File: src/rtl/rr_arbiter8.sv
// rtl/rr_arbiter8.sv - 8-way round-robin arbiter with hold timeout and 8:1 data selector
module rr_arbiter8 #(
  parameter int DW      = 8,
  parameter int TIMEOUT = 15
) (
  input  logic            clk,
  input  logic            rst,
  input  logic [7:0]      req,
  input  logic [8*DW-1:0] req_data,
  input  logic            done,
  output logic [7:0]      grant,
  output logic [2:0]      grant_idx,
  output logic            grant_valid,
  output logic [DW-1:0]   out_data,
  output logic            timeout_flag
);

  typedef enum logic [1:0] {
    IDLE    = 2'd0,
    GRANT   = 2'd1,
    RELEASE = 2'd2
  } state_t;

  localparam logic [7:0] TO_LIM = 8'(TIMEOUT);
  localparam logic       TO_EN  = (TIMEOUT != 0);

  state_t     state, state_d;
  logic [2:0] ptr, ptr_d;
  logic [7:0] cnt, cnt_d;
  logic [7:0] grant_d;
  logic [2:0] grant_idx_d;
  logic       grant_valid_d;
  logic       timeout_flag_d;

  logic       any_req;
  logic [2:0] winner;
  logic       exit_done;
  logic       exit_drop;
  logic       exit_to;
  logic       exit_any;

  assign any_req   = |req;
  assign exit_done = done;
  assign exit_drop = ~req[grant_idx];
  assign exit_to   = TO_EN && (cnt == TO_LIM);
  assign exit_any  = exit_done | exit_drop | exit_to;

  // Priority search: rotate requests so index 0 is ptr, take the first set bit.
  always_comb begin
    logic [15:0] dbl;
    logic [7:0]  rot;
    logic        found;
    dbl    = {req, req} >> ptr;
    rot    = dbl[7:0];
    found  = 1'b0;
    winner = 3'd0;
    for (int k = 0; k < 8; k++) begin
      if (!found && rot[k]) begin
        found  = 1'b1;
        winner = ptr + 3'(k);
      end
    end
  end

  // State register.
  always_ff @(posedge clk or posedge rst) begin
    if (rst) begin
      state <= IDLE;
    end else begin
      state <= state_d;
    end
  end

  // Next-state logic.
  always_comb begin
    state_d = state;
    case (state)
      IDLE:    state_d = any_req ? GRANT : IDLE;
      GRANT:   state_d = exit_any ? RELEASE : GRANT;
      RELEASE: state_d = any_req ? GRANT : IDLE;
      default: state_d = IDLE;
    endcase
  end

  // Next values of pointer, hold counter and registered grant outputs.
  always_comb begin
    ptr_d          = ptr;
    cnt_d          = cnt;
    grant_d        = grant;
    grant_idx_d    = grant_idx;
    grant_valid_d  = grant_valid;
    timeout_flag_d = 1'b0;
    case (state)
      IDLE, RELEASE: begin
        if (any_req) begin
          grant_idx_d   = winner;
          grant_d       = 8'd1 << winner;
          grant_valid_d = 1'b1;
          cnt_d         = 8'd1;
        end else begin
          grant_idx_d   = 3'd0;
          grant_d       = 8'd0;
          grant_valid_d = 1'b0;
        end
      end
      GRANT: begin
        if (exit_any) begin
          ptr_d          = grant_idx + 3'd1;
          grant_d        = 8'd0;
          grant_idx_d    = 3'd0;
          grant_valid_d  = 1'b0;
          cnt_d          = 8'd0;
          // Flag only when the timeout is the sole reason the grant ended.
          timeout_flag_d = exit_to & ~exit_done & ~exit_drop;
        end else begin
          cnt_d = (cnt == 8'hFF) ? cnt : cnt + 8'd1;
        end
      end
      default: begin
        grant_d       = 8'd0;
        grant_idx_d   = 3'd0;
        grant_valid_d = 1'b0;
      end
    endcase
  end

  // Registered datapath and outputs.
  always_ff @(posedge clk or posedge rst) begin
    if (rst) begin
      ptr          <= 3'd0;
      cnt          <= 8'd0;
      grant        <= 8'd0;
      grant_idx    <= 3'd0;
      grant_valid  <= 1'b0;
      timeout_flag <= 1'b0;
    end else begin
      ptr          <= ptr_d;
      cnt          <= cnt_d;
      grant        <= grant_d;
      grant_idx    <= grant_idx_d;
      grant_valid  <= grant_valid_d;
      timeout_flag <= timeout_flag_d;
    end
  end

  // 8:1 selector routing the granted requester's word; zero when idle.
  always_comb begin
    out_data = '0;
    for (int i = 0; i < 8; i++) begin
      if (grant_valid && grant_idx == 3'(i)) begin
        out_data = req_data[i*DW +: DW];
      end
    end
  end

endmodule

File: config.mk
export PLATFORM = ihp-sg13g2
export DESIGN_NAME = rr_arbiter8
export DESIGN_NICKNAME = d
export VERILOG_FILES = /design/src/rtl/rr_arbiter8.sv
export SDC_FILE = /design/constraint.sdc
export NUM_CORES = 1
export LEC_CHECK = 0
export BUFFER_PORTS_ARGS = -buffer_cell sg13g2_buf_4
export CELL_PAD_IN_SITES_DETAIL_PLACEMENT = 1
export CELL_PAD_IN_SITES_GLOBAL_PLACEMENT = 2
export CORE_AREA = 22 22 144 159
export CTS_BUF_LIST = sg13g2_buf_8
export DETAILED_ROUTE_END_ITERATION = 10
export DIE_AREA = 0 0 166 181
export PLACE_DENSITY = 0.8
export SYNTH_ARGS = -nofsm -noshare
export SYNTH_HDL_FRONTEND = slang
export SYNTH_SLANG_ARGS = --single-unit
export TNS_END_PERCENT = 30
File: constraint.sdc
create_clock -name clk -period 1.5 [get_ports clk]
set_input_delay 0 -clock clk [delete_from_list [all_inputs] [get_ports clk]]
set_output_delay 0 -clock clk [all_outputs]
set_load 0.03 [all_outputs]
# [Word level (Yosys, flattened, before mapping)]
# Cells that the tools add are included.
[classes] add_sub_neg=9 n_lt_le_gt_ge=1 eq_ne=14 shift=2 n_mux=43 bitwise=6 n_reduce_logical=29
[op_table] cell="$mux 8" n=13
[op_table] cell="$pmux 8 s2" n=2
[op_table] cell="$mux 3" n=10
[op_table] cell="$shr 16x3->8" n=1
[op_table] cell="$logic_and 1x1->1" n=15
[op_table] cell="$mux 1" n=13
[op_table] cell="$add 3x3->3 const B" n=4
[op_table] cell="$eq 3x3->1 const B" n=4
[op_table] cell="$add 8x1->8 const B" n=1
[op_table] cell="$eq 8x4->1 const B" n=1
[op_table] cell="$eq 8x8->1 const B" n=1
[op_table] cell="$reduce_or 8->1" n=1
[op_table] cell="$shl 1x3->8 const A" n=1
[op_table] cell="$logic_not 1->1" n=7
[op_table] cell="$add 3x1->3 const B" n=2
[op_table] cell="$add 3x2->3 const B" n=2
[op_table] cell="$eq 3x2->1 const B" n=2
[op_table] cell="$pmux 3 s2" n=1
[op_table] cell="$lt 3x4->1 const B" n=1
[op_table] cell="$pmux 2 s2" n=1
[op_table] cell="$bmux 1 s3" n=1
[op_table] cell="$eq 3x1->1 const B" n=1
[op_table] cell="$logic_not 3->1" n=1
[op_table] cell="$ne 3x3->1 const B" n=1
[op_table] cell="14 further kinds" n=17
[word_totals] regBits=26 in_bits=75 elab_cells=111

# [Depth between registers and ports, before layout]
# Gate-level depths: netlist (run 1).
[logic_depth] word_depth=26 depth_mapped=13 depth_no_buf=9

# [Worst setup path after synthesis (run 1)]
# No wires, ideal clock.
[synth_path] kind="reg2reg" start="register ptr[1]" end="register grant[0]" arrival_time_ns=1.481 slack_ns=-0.109 stages_incl_launch_ff=11 path_buffers=1 period_less_slack_ns=1.609 path_cell_list="dfrbpq_1 -> buf_16 -> mux2_1 -> inv_2 -> mux4_1 -> nor2b_1 -> a221oi_1 -> nand3_1 -> o21ai_1 -> nand3b_1 -> o21ai_1"
[synth_between] elab_chain_len=26 word_cells_on_any_way=40 cone_classes="7 x add/sub; 2 x shift; 17 x mux; 14 x reduce/logical"
[synth_lines] item="start, declared" line_no="28" text="logic [2:0] ptr, ptr_d;"
[synth_lines] item="start signal, assigned" line_no="137" text="ptr <= ptr_d;"
[synth_lines] item="$shr 16x3->8" line_no="53" text="dbl = {req, req} >> ptr;"
[synth_lines] item="$mux 1" line_no="58" text="if (!found && rot[k]) begin"
[synth_lines] item="$logic_not 1->1" line_no="58"
[synth_lines] item="$logic_and 1x1->1" line_no="58"
[synth_lines] item="$mux 1" line_no="58"
[synth_lines] item="$logic_not 1->1" line_no="58"
[synth_lines] item="$logic_and 1x1->1" line_no="58"
[synth_lines] item="$mux 1" line_no="58"
[synth_lines] item="(+10 left out)"
[synth_lines] item="$logic_and 1x1->1" line_no="58"
[synth_lines] item="$mux 1" line_no="58"
[synth_lines] item="$logic_not 1->1" line_no="58"
[synth_lines] item="$logic_and 1x1->1" line_no="58"
[synth_lines] item="$mux 3 *" line_no="58"
[synth_lines] item="$shl 1x3->8 *" line_no="97" text="grant_d = 8'd1 << winner;"
[synth_lines] item="$mux 8 *" line_no="95" text="if (any_req) begin"
[synth_lines] item="$pmux 8 s2 *" line_no="93" text="case (state)"
[synth_lines] item="end signal, assigned" line_no="139" text="grant <= grant_d;"
[synth_lines] item="end, declared" line_no="11" text="output logic [7:0] grant,"
# Mark *: on every way between the ends. The rest lies on a longest branch, timed or not.
# A chain may end at the register's enable or synchronous reset.

# [Worst setup path after layout (run 1)]
[layout_path] start="register ptr[1]" end="register grant[7]"
# The elaborated chain is that of the path after synthesis.

==> summary.md, run 1 <==
| Metric | Value |
|---|---|
| WP data arrival | 1.78 ns |
| DRC viols | 0 |
| Pleak | slightly above 0.6 uW |
| TritonCTS buffer count | 5 |
| Pins over their fanout limit | 0 |
| Iter 0 DRT Violations | 156 |
| Tapcell count | 0 |
| Worst setup EP type | flop |
| Post-synthesis xor/xnor area fraction | less than 1% |
| Clk_skew | between 0.003 and 0.004 ns |
| Largest net degree at the start of global routing | 9 |
| Finished Layout Cells | just under 500 |
| Clk sinks | 26 |
| Global placement routability congestion | between 0.6 and 0.7 |
| Slew headroom | roughly nine tenths |
| Compound-Gate Fraction of Synth Area | 17.5% |
| Die Y | about 180 um |
| Sum Neg Setup Slack | -2.63 ns |
| RSZ-0062 raised after global routing | yes |
| Area grow syn2layout | 41.2% |
| Mux share of post-synthesis cell area | 21.2% |
| Worst slack at placement | -0.362 ns |
| Post-Synthesis Cell Area | around 0.0048 mm^2 |
| Vias | roughly 3k |
| Overflow left after global routing | 0 |
| TritonCTS clock tree | done |
| Commonest cells post-synth | 38 x o21ai_1, 26 x dfrbpq_1, 25 x nor2_1, 21 x nand2_1, 20 x inv_1 |
| Final wirelength | 14600 um |
| Mapped Avg Cell Area | roughly 15 um^2 |
| Min-Delay Path Class | in2reg |
| PwrDens | 800 mW/mm^2 |
| IO Count | 96 |
| Clock Path Buffers | 2 |
| Seq cells post-synth | 26 |
| Worst Max-Slew Pin Slew | approximately 0.25 ns |
| # H-tree levels | 2 |
| Share of the synthesized area in the top cell type | 26.6% |
| WP data required | approximately 1.5 ns |
| Largest family of logic cells by synthesized area | simple AND/OR/NAND/NOR gates |
| Final setup viols | 11 |
| Setup CP Type | reg2reg |
| Hold Fails Final Rpt | 0 |
| Antenna Violating Nets Remaining | 0 |
| Row cnt | 36 |
| Placed cells | 465 |
| Max Cap Violations | 0 |
| Synth top area cells | dfrbpq_1 27%, mux4_1 11%, mux2_1 7.2%, o21ai_1 7.2%, nor2_1 3.8% |
| Vias in the first global route | about 3.2k |
| Worst Hold Depth | 3 |
| DRT Pass-1 Iters | 4 |
| Die Area | ~0.03 mm^2 |
| PnR worst setup slack | -0.266 ns |
| R2R depth | 13 |
| Startpoint Class | flop |
| Final net count | 563 |
| Global-route wire length before repair | roughly 23000 um |
| Total Routing Usage GR | ~6.5% |
| VDD IR max | approximately 0.0084 V |
| Hold Buf Count CTS | 0 |
| Core ar. | 0.0166 mm^2 |
| Final Cycle Share | 118% |
| Fraction of layout cells with a size suffix above 1 | 31.7% |
| Status | complete, but fails checks |
| FMAX | approximately 0.57 GHz |
| Tmin final | 1.77 ns |
| Post-synthesis simple-gate area fraction | 23.0% |
| Area leader, netlist | dfrbpq_1 |
| CTS Root Buffer Type | buf_8 |
| Synthesized net count | a little under 400 |
| Initial Util | 28.9% |
| Initial antenna violation count | 0 |
| Unique cell type count in the Yosys netlist | 33 |
| Hold slack | roughly 0.075 ns |
| Primary FF master, synth | dfrbpq_1 |
| Hpwl dp | 12300 um |
| Crit-path max FO | 6 |
| Gate Count Post-Synth | roughly 320 |
| ANT cells | 0 |
| Max Slew Vio Count | 0 |
| Clk Latency, worst-skew pair | approximately 0.14 ns |
| Port Buf Inserts | 95 |
| Clock Pin Slew Worst Setup and Hold Paths | 0.03 ns |
| Die Span X | about 170 um |
| Yosys warnings | 1 |
| Vias/cell | roughly 6 |
| Most instantiated library cell after synthesis | o21ai_1 |
| Failing checks | negative setup slack |
| Register area share after synthesis | 26.6% |
| Power, Total | 5410 uW |
| Wirelength per Cell | roughly 30 um |
==> layout by cell type (no fill, tap or decap), drive strengths merged, types with 7 or more instances in the layout <==
cell    count
buf       192
mux4       14
nor2b      10
nand3b     10
a21oi      18
nor2       26
nand4       8
nand2b      8
dfrbpq     26
mux2       26
o21ai      38
a22oi       9
nand3      10
inv        26
and2        7
a221oi     11
nand2      21
==> worst paths after layout <==
check                         start  slack, ns      endpoint
setup / recovery             ptr[1]      -0.27      grant[7]
hold / removal                 done       0.08  timeout_flag
setup reg to reg             ptr[1]      -0.27      grant[7]
hold reg to reg            grant[5]       0.29      grant[5]
max in group asynchronous       rst       1.05  grant_idx[0]
min in group asynchronous       rst       0.13      grant[2]
==> timing repair <==
item,4_1_cts,5_1_grt
setup buffers,9,8
gates resized for setup,11,17
pin swaps,11,21
setup endpoints to repair,14,28
endpoints found under the hold margin,0,0
==> critical path, cell delays in order, from the launching register on <==
cell and delay (ns):
dfrbpq_2 0.19, buf_4 0.09, and2_1 0.09, o21ai_1 0.15
nand4_1 0.21, buf_1 0.13, a21oi_2 0.10, buf_2 0.10
nand4_1 0.11, nand4_1 0.06, buf_4 0.10, and2_2 0.11
nand2b_1 0.07, o21ai_1 0.10
==> layout make-up <==
class	instances	area, um^2
inverters	23	131
clock buffers	5	118
fillers	1206	9820
clock inverters	3	16.3
flip-flops and latches	26	1280
multi-input cells	245	3040
repair buffers	187	2190
==> through the flow <==
step           instance area (um^2)  utilization (%)
2_1_floorplan                  4830                -
3_3_place_gp                   6410             38.6
3_5_place_dp                   6410             38.6
4_1_cts                        6660             40.1
5_1_grt                        6770             40.8
6_report                       6770             40.8
==> power by group <==
part / internal, uW / switching (uW)
Clock: 252 / 175
Combinational: 1880 / 1770
Sequential: 1230 / 109
Total: 3360 / 2050
==> sequential cells by signal (all words and copies together), names as in the netlist <==
name	flops
state	2
grant_idx	3
timeout_flag	1
grant_valid	1
cnt	8
grant	8
ptr	3
==> layer usage <==
metal	wire length [um]	global-route usage [%]	up-vias	part of all wire [%]
Metal5	0	0	-	0
Metal4	194	0	0	1.3
Metal3	6420	9.92	30	44
Metal2	7960	17.1	1375	55
Metal1	-	-	1536	-
==> cell families (layout without fill, tap and decap cells) <==
| logic type | Yosys count | in the layout |
|---|---|---|
| and+or+nand+nor | 121 | 121 |
| AOI/OAI and AO/OA | 82 | 82 |
| buffers and inverters | 44 | 218 |
| muxes | 40 | 40 |
| DFF | 26 | 26 |
| xor gates and xnor gates | 2 | 2 |
(Power assumes the default switching activity.)
==> inputs of run 2 (changes only) <==
CORE_AREA = 22 22 137 151   (was 22 22 144 159)
DIE_AREA = 0 0 159 173   (was 0 0 166 181)
PLACE_DENSITY = 0.86   (was 0.8)
clock period = 1.63 ns   (was 1.5 ns; I/O delays follow)
==> summary.md, run 2 (synthesis gave the netlist of run 1 again) <==
| Metric | Value |
|---|---|
| Status | complete, but fails checks (unchanged) |
| Failing checks | negative setup slack (unchanged) |
| Worst Setup EP | grant[0] (was grant[7]) |
| Tmin final | 1.74 ns (was 1.77 ns) |
| WP data required | 1.65 ns (was 1.51 ns) |
| Clock Path Buffers | 2 (unchanged) |
| Startpoint Class | flop (unchanged) |
| Final Core Density | 46.6% (was 40.8%) |
| Vias | 2881 (was 2941) |
| Hpwl dp | 11900 um (was 12300 um) |
| Final wirelength | 14300 um (was 14600 um) |
| Wirelength per Cell | 30.0 um (was 29.8 um) |
| Die Area | 0.0275 mm^2 (was 0.0300 mm^2) |
| Antenna Violating Nets Remaining | 0 (unchanged) |
| Final net count | 552 (was 563) |
| # H-tree levels | 2 (unchanged) |
| Slew headroom | 86.0% (was 90.0%) |
| Max Slew Vio Count | 0 (unchanged) |
| Row cnt | 33 (was 36) |
| Global placement routability congestion | 0.626 (was 0.618) |
| Finished Layout Cells | 477 (was 489) |
| Largest net degree at the start of global routing | 9 (unchanged) |
| Worst Hold Depth | 3 (unchanged) |
| Global-route wire length before repair | 21900 um (was 22700 um) |
| DRC viols | 0 (unchanged) |
| Crit-path max FO | 8 (was 6) |
| TritonCTS clock tree | done (unchanged) |
| Hold Fails Final Rpt | 0 (unchanged) |
| Top Registers | cnt x8, grant x8 (unchanged) |
| FMAX | 0.575 GHz (was 0.566 GHz) |
| Die Span X | 159 um (was 166 um) |
| Die Y | 173 um (was 181 um) |
| CP Launch Point | ptr[1] (unchanged) |
| Worst setup EP type | flop (unchanged) |
| Tapcell count | 0 (unchanged) |
| Worst Max-Slew Pin Slew | 0.350 ns (was 0.251 ns) |
| WP data arrival | 1.76 ns (was 1.78 ns) |
| Initial antenna violation count | 0 (unchanged) |
| Clock Pin Slew Worst Setup and Hold Paths | 0.03 ns (about the same) |
| DRT Pass-1 Iters | 4 (unchanged) |
| Min-Delay Path Class | in2reg (unchanged) |
| R2R depth | 12 (was 13) |
| R2R Setup Slk | -0.11 ns (was -0.27 ns) |
| Pleak | 0.479 uW (was 0.614 uW) |
| Clk_skew | 0.00238 ns (was 0.00366 ns) |
| Iter 0 DRT Violations | 141 (was 156) |
| Port Buf Inserts | 95 (unchanged) |
| Core ar. | 0.0143 mm^2 (was 0.0166 mm^2) |
| FF-to-FF Start | ptr[1] (unchanged) |
| Vias/cell | 6.04 (was 6.01) |
| ANT cells | 0 (unchanged) |
| Total Routing Usage GR | 6.87% (was 6.54%) |
| Initial Util | 33.5% (was 28.9%) |
| Crit Reg-Reg Endpoint | grant[0] (was grant[7]) |
| Commonest non-fill, non-tap cell in the layout | buf_4 (unchanged) |
| Placed cells | 458 (was 465) |
| Area grow syn2layout | 39.1% (was 41.2%) |
| Overflow left after global routing | 0 (unchanged) |
| Vias in the first global route | 3135 (was 3224) |
| TritonCTS buffer count | 5 (unchanged) |
| PwrDens | 730 mW/mm^2 (was 800 mW/mm^2) |
| Final setup viols | 11 (unchanged) |
| Pins over their fanout limit | 0 (unchanged) |
| IO Count | 96 (unchanged) |
| VDD IR max | 0.0110 V (was 0.00835 V) |
| Clk Latency, worst-skew pair | 0.14 ns (about the same) |
| Max Cap Violations | 0 (unchanged) |
| Clk sinks | 26 (unchanged) |
| CTS Root Buffer Type | buf_8 (unchanged) |
| Fraction of layout cells with a size suffix above 1 | 29.1% (was 31.7%) |
| Most frequent cells in the layout | 95 x buf_4, 69 x buf_1, 38 x o21ai_1 (was 99 x buf_4, 65 x buf_1, 38 x o21ai_1) |
| RSZ-0062 raised after global routing | yes (unchanged) |
| Final Cycle Share | 107% (was 118%) |
| PnR worst setup slack | -0.111 ns (was -0.266 ns) |
| Power, Total | 4870 uW (was 5410 uW) |
| Setup CP Type | reg2reg (unchanged) |
## run 2: final cells by class
| cell class | count | area (um^2) |
|---|---|---|
| Timing Repair Buffer | 176 | 2090 |
| Clock buffer | 5 | 118 |
| Sequential cell | 26 | 1280 |
| Fill cell | 1041 | 7640 |
| Inverter | 23 | 132 |
| Multi-Input combinational cell | 245 | 3040 |
| Clock inverter | 2 | 10.9 |
## run 2: report_power, final
part	total [uW]	internal [uW]	switching, uW
combinational	3240	1630	1610
clock	382	230	152
sequential	1240	1130	113
total	4870	2990	1880
## run 2: through the flow
stage	instance area, um^2	hold WS [ns]	setup TNS, ns	setup slack [ns]
final	6670	0.0713	-1.01	-0.111
after detailed placement	6370	0.223	-0.948	-0.119
after global routing	6670	0.0730	-2.35	-0.240
after global placement	6370	0.223	-0.306	-0.0483
after CTS	6570	0.0683	-0.492	-0.0616
after floorplan	4800	0.131	0	0.0207
## run 2: worst min-delay path by stage
stage | start | endpoint | slack [ns]
2_1_floorplan | done | timeout_flag | 0.13
3_3_place_gp | done | timeout_flag | 0.22
3_5_place_dp | done | timeout_flag | 0.22
4_1_cts | done | timeout_flag | 0.07
5_1_grt | done | timeout_flag | 0.07
6_report | done | timeout_flag | 0.07
## run 2: what timing repair did
item | 4_1_cts | 5_1_grt
endpoints found under the hold margin | 0 | 0
setup endpoints to repair | 11 | 19
setup buffers | 6 | 6
hold buffers | 0 | 0
pin swaps | 11 | 17
gates resized for setup | 7 | 13
## run 2: layer usage
metal / up-vias / global-route usage (%) / share of wire, % / routed length [um]
Metal5: - / 0 / 0 / 0
Metal4: 0 / 0 / 1.9 / 265
Metal3: 44 / 10.6 / 45 / 6370
Metal2: 1327 / 17.6 / 54 / 7660
Metal1: 1510 / - / - / -
## run 2: critical path, cell delays in order (launching register included)
cell	delay, ns
dfrbpq_2	0.20
buf_8	0.09
buf_8	0.08
nor2b_2	0.03
a21oi_1	0.14
mux4_1	0.25
nor2b_1	0.06
a221oi_1	0.24
nand3_1	0.12
o21ai_1	0.10
buf_2	0.12
nand3b_1	0.10
o21ai_1	0.09
==> inputs of run 3 (changes only) <==
PLACE_DENSITY = 0.81   (was 0.86)
==> summary.md, run 3 (synthesis gave the netlist of run 1 again) <==
| Metric | Value |
|---|---|
| Global placement routability congestion | 0.636 (was 0.626) |
| Status | complete, but fails checks (unchanged) |
| FMAX | 0.543 GHz (was 0.575 GHz) |
| Iter 0 DRT Violations | 135 (was 141) |
| Worst setup EP type | flop (unchanged) |
| Setup CP Type | reg2reg (unchanged) |
| Clk_skew | 0.000819 ns (was 0.00238 ns) |
| Failing checks | negative setup slack (unchanged) |
| Global-route wire length before repair | 22200 um (was 21900 um) |
| Hold Buf Count CTS | 0 (unchanged) |
| Top Registers | cnt x8, grant x8 (unchanged) |
| Die Area | 0.0275 mm^2 (unchanged) |
| Max Cap Violations | 0 (unchanged) |
| WP data required | 1.64 ns (was 1.65 ns) |
| Final net count | 564 (was 552) |
| WP data arrival | 1.86 ns (was 1.76 ns) |
| Startpoint Class | flop (unchanged) |
| Most frequent cells in the layout | 95 x buf_4, 82 x buf_1, 38 x o21ai_1 (was 95 x buf_4, 69 x buf_1, 38 x o21ai_1) |
| R2R Setup Slk | -0.21 ns (was -0.11 ns) |
| Hold Fails Final Rpt | 0 (unchanged) |
| # H-tree levels | 2 (unchanged) |
| Die Y | 173 um (unchanged) |
| Largest delay share family, worst path | compound AO/OA/AOI/OAI gates (unchanged) |
| TritonCTS clock tree | done (unchanged) |
| Clk Latency, worst-skew pair | 0.14 ns (about the same) |
| Tmin final | 1.84 ns (was 1.74 ns) |
| Initial antenna violation count | 0 (unchanged) |
| Vias/cell | 6.01 (was 6.04) |
| Core ar. | 0.0143 mm^2 (unchanged) |
| Final Cycle Share | 113% (was 107%) |
| DRT Pass-1 Iters | 4 (unchanged) |
| CTS Root Buffer Type | buf_8 (unchanged) |
| Pins over their fanout limit | 0 (unchanged) |
| Max Slew Vio Count | 0 (unchanged) |
| Min-Delay Path Class | in2reg (unchanged) |
| Die Span X | 159 um (unchanged) |
| VDD IR max | 0.00681 V (was 0.0110 V) |
| Slowest stage cell, crit path | a221oi_1 (was mux4_1) |
| PnR worst setup slack | -0.213 ns (was -0.111 ns) |
| Power, Total | 4910 uW (was 4870 uW) |
| DRC viols | 0 (unchanged) |
| Pleak | 0.472 uW (was 0.479 uW) |
| Row cnt | 33 (unchanged) |
| Port Buf Inserts | 95 (unchanged) |
| IO Count | 96 (unchanged) |
| RSZ-0062 raised after global routing | yes (unchanged) |
| Worst Path Buf+Inv | 4 (was 3) |
| Final Core Density | 46.9% (was 46.6%) |
| Sum Neg Setup Slack | -1.78 ns (was -1.01 ns) |
| Hpwl dp | 11900 um (about the same) |
| TritonCTS buffer count | 5 (unchanged) |
| Largest net degree at the start of global routing | 9 (unchanged) |
| Final wirelength | 14200 um (was 14300 um) |
| Cells along the critical path | buf_8 > buf_1 > mux2_2 > mux4_1 > nor2_2 > nor2b_1 > a221oi_1 > nand3_1 > o21ai_1 > buf_2 > buf_1 > nand3_1 > o21ai_1 (was buf_8 > buf_8 > nor2b_2 > a21oi_1 > mux4_1 > nor2b_1 > a221oi_1 > nand3_1 > o21ai_1 > buf_2 > nand3b_1 > o21ai_1) |
| Tapcell count | 0 (unchanged) |
| Area grow syn2layout | 40.1% (was 39.1%) |
| Commonest non-fill, non-tap cell in the layout | buf_4 (unchanged) |
| Clock Pin Slew Worst Setup and Hold Paths | 0.03 ns (about the same) |
| Overflow left after global routing | 0 (unchanged) |
| Slew headroom | 86.0% (about the same) |
| PwrDens | 731 mW/mm^2 (was 730 mW/mm^2) |
| Fraction of layout cells with a size suffix above 1 | 26.8% (was 29.1%) |
| Clock Path Buffers | 2 (unchanged) |
| Max stage delay on crit path | 0.24 ns (was 0.25 ns) |
| ANT cells | 0 (unchanged) |
| Initial Util | 33.5% (unchanged) |
| Antenna Violating Nets Remaining | 0 (unchanged) |
| Crit-path max FO | 8 (unchanged) |
| Worst Max-Slew Pin Slew | 0.350 ns (about the same) |
| Total Routing Usage GR | 6.96% (was 6.87%) |
| Vias in the first global route | 3189 (was 3135) |
| Wirelength per Cell | 29.1 um (was 30.0 um) |
| Clk sinks | 26 (unchanged) |
| Final setup viols | 11 (unchanged) |
| Vias | 2939 (was 2881) |
run 3: cell count changes in the layout (fill, tap and decap cells not counted), moves of 3 or more:
cell / previous run / this run
buf_1: 69 / 82
nor2_1: 21 / 25
nor2_2: 5 / 1
buf_8: 12 / 9
run 3: metrics by stage:
step                area (um^2)  hold WS [ns]  cells  setup WS [ns]
finish                     6720        0.0762    489         -0.213
global route               6720        0.0758    489         -0.354
CTS                        6680        0.0730    485        -0.0915
detailed placement         6410         0.229    467         -0.166
global placement           6410         0.231    467        -0.0974
floorplan                  4800         0.131    315         0.0207
run 3: timing repair:
item / CTS / global route
resized for setup: 9 / 4
setup buffers: 11 / 7
endpoints found under the setup margin: 10 / 15
pin swaps: 15 / 11
run 3: final timing paths:
path | start | endpoint | cells after the start
worst max-delay path | ptr[1] | grant[2] | 13
worst min-delay path | done | timeout_flag | 3
worst max register to register | ptr[1] | grant[2] | 13
worst min register to register | grant[0] | grant[0] | 2
max in group asynchronous | rst | ptr[1] | 3
min in group asynchronous | rst | cnt[7] | 2
run 3: cell type report:
class                           instances  area (um^2)
Timing Repair Buffer                  188         2170
Fill cell                            1040         7590
Sequential cell                        26         1280
Clock inverter                          2         10.9
Clock buffer                            5          118
Inverter                               23          131
Multi-Input combinational cell        245         3010
run 3: report_power, final:
group	internal (uW)	switching, uW
combinational	1680	1610
clock	230	157
sequential	1130	104
run 3: per-layer routing:
| layer | track usage (%) | wire [um] | part of all wire (%) | vias up |
|---|---|---|---|---|
| Metal3 | 11.1 | 6490 | 46 | 57 |
| Metal2 | 17.3 | 7330 | 51 | 1345 |
| Metal4 | 0.212 | 413 | 2.9 | 0 |
| Metal1 | - | - | - | 1537 |
| Metal5 | 0 | 0 | 0 | - |
run 3: tightest hold or removal path: cells and delay by family:
family | cells | cell delay, ns
buf+inv | 1 | 0.07
simple gates | 2 | 0.12
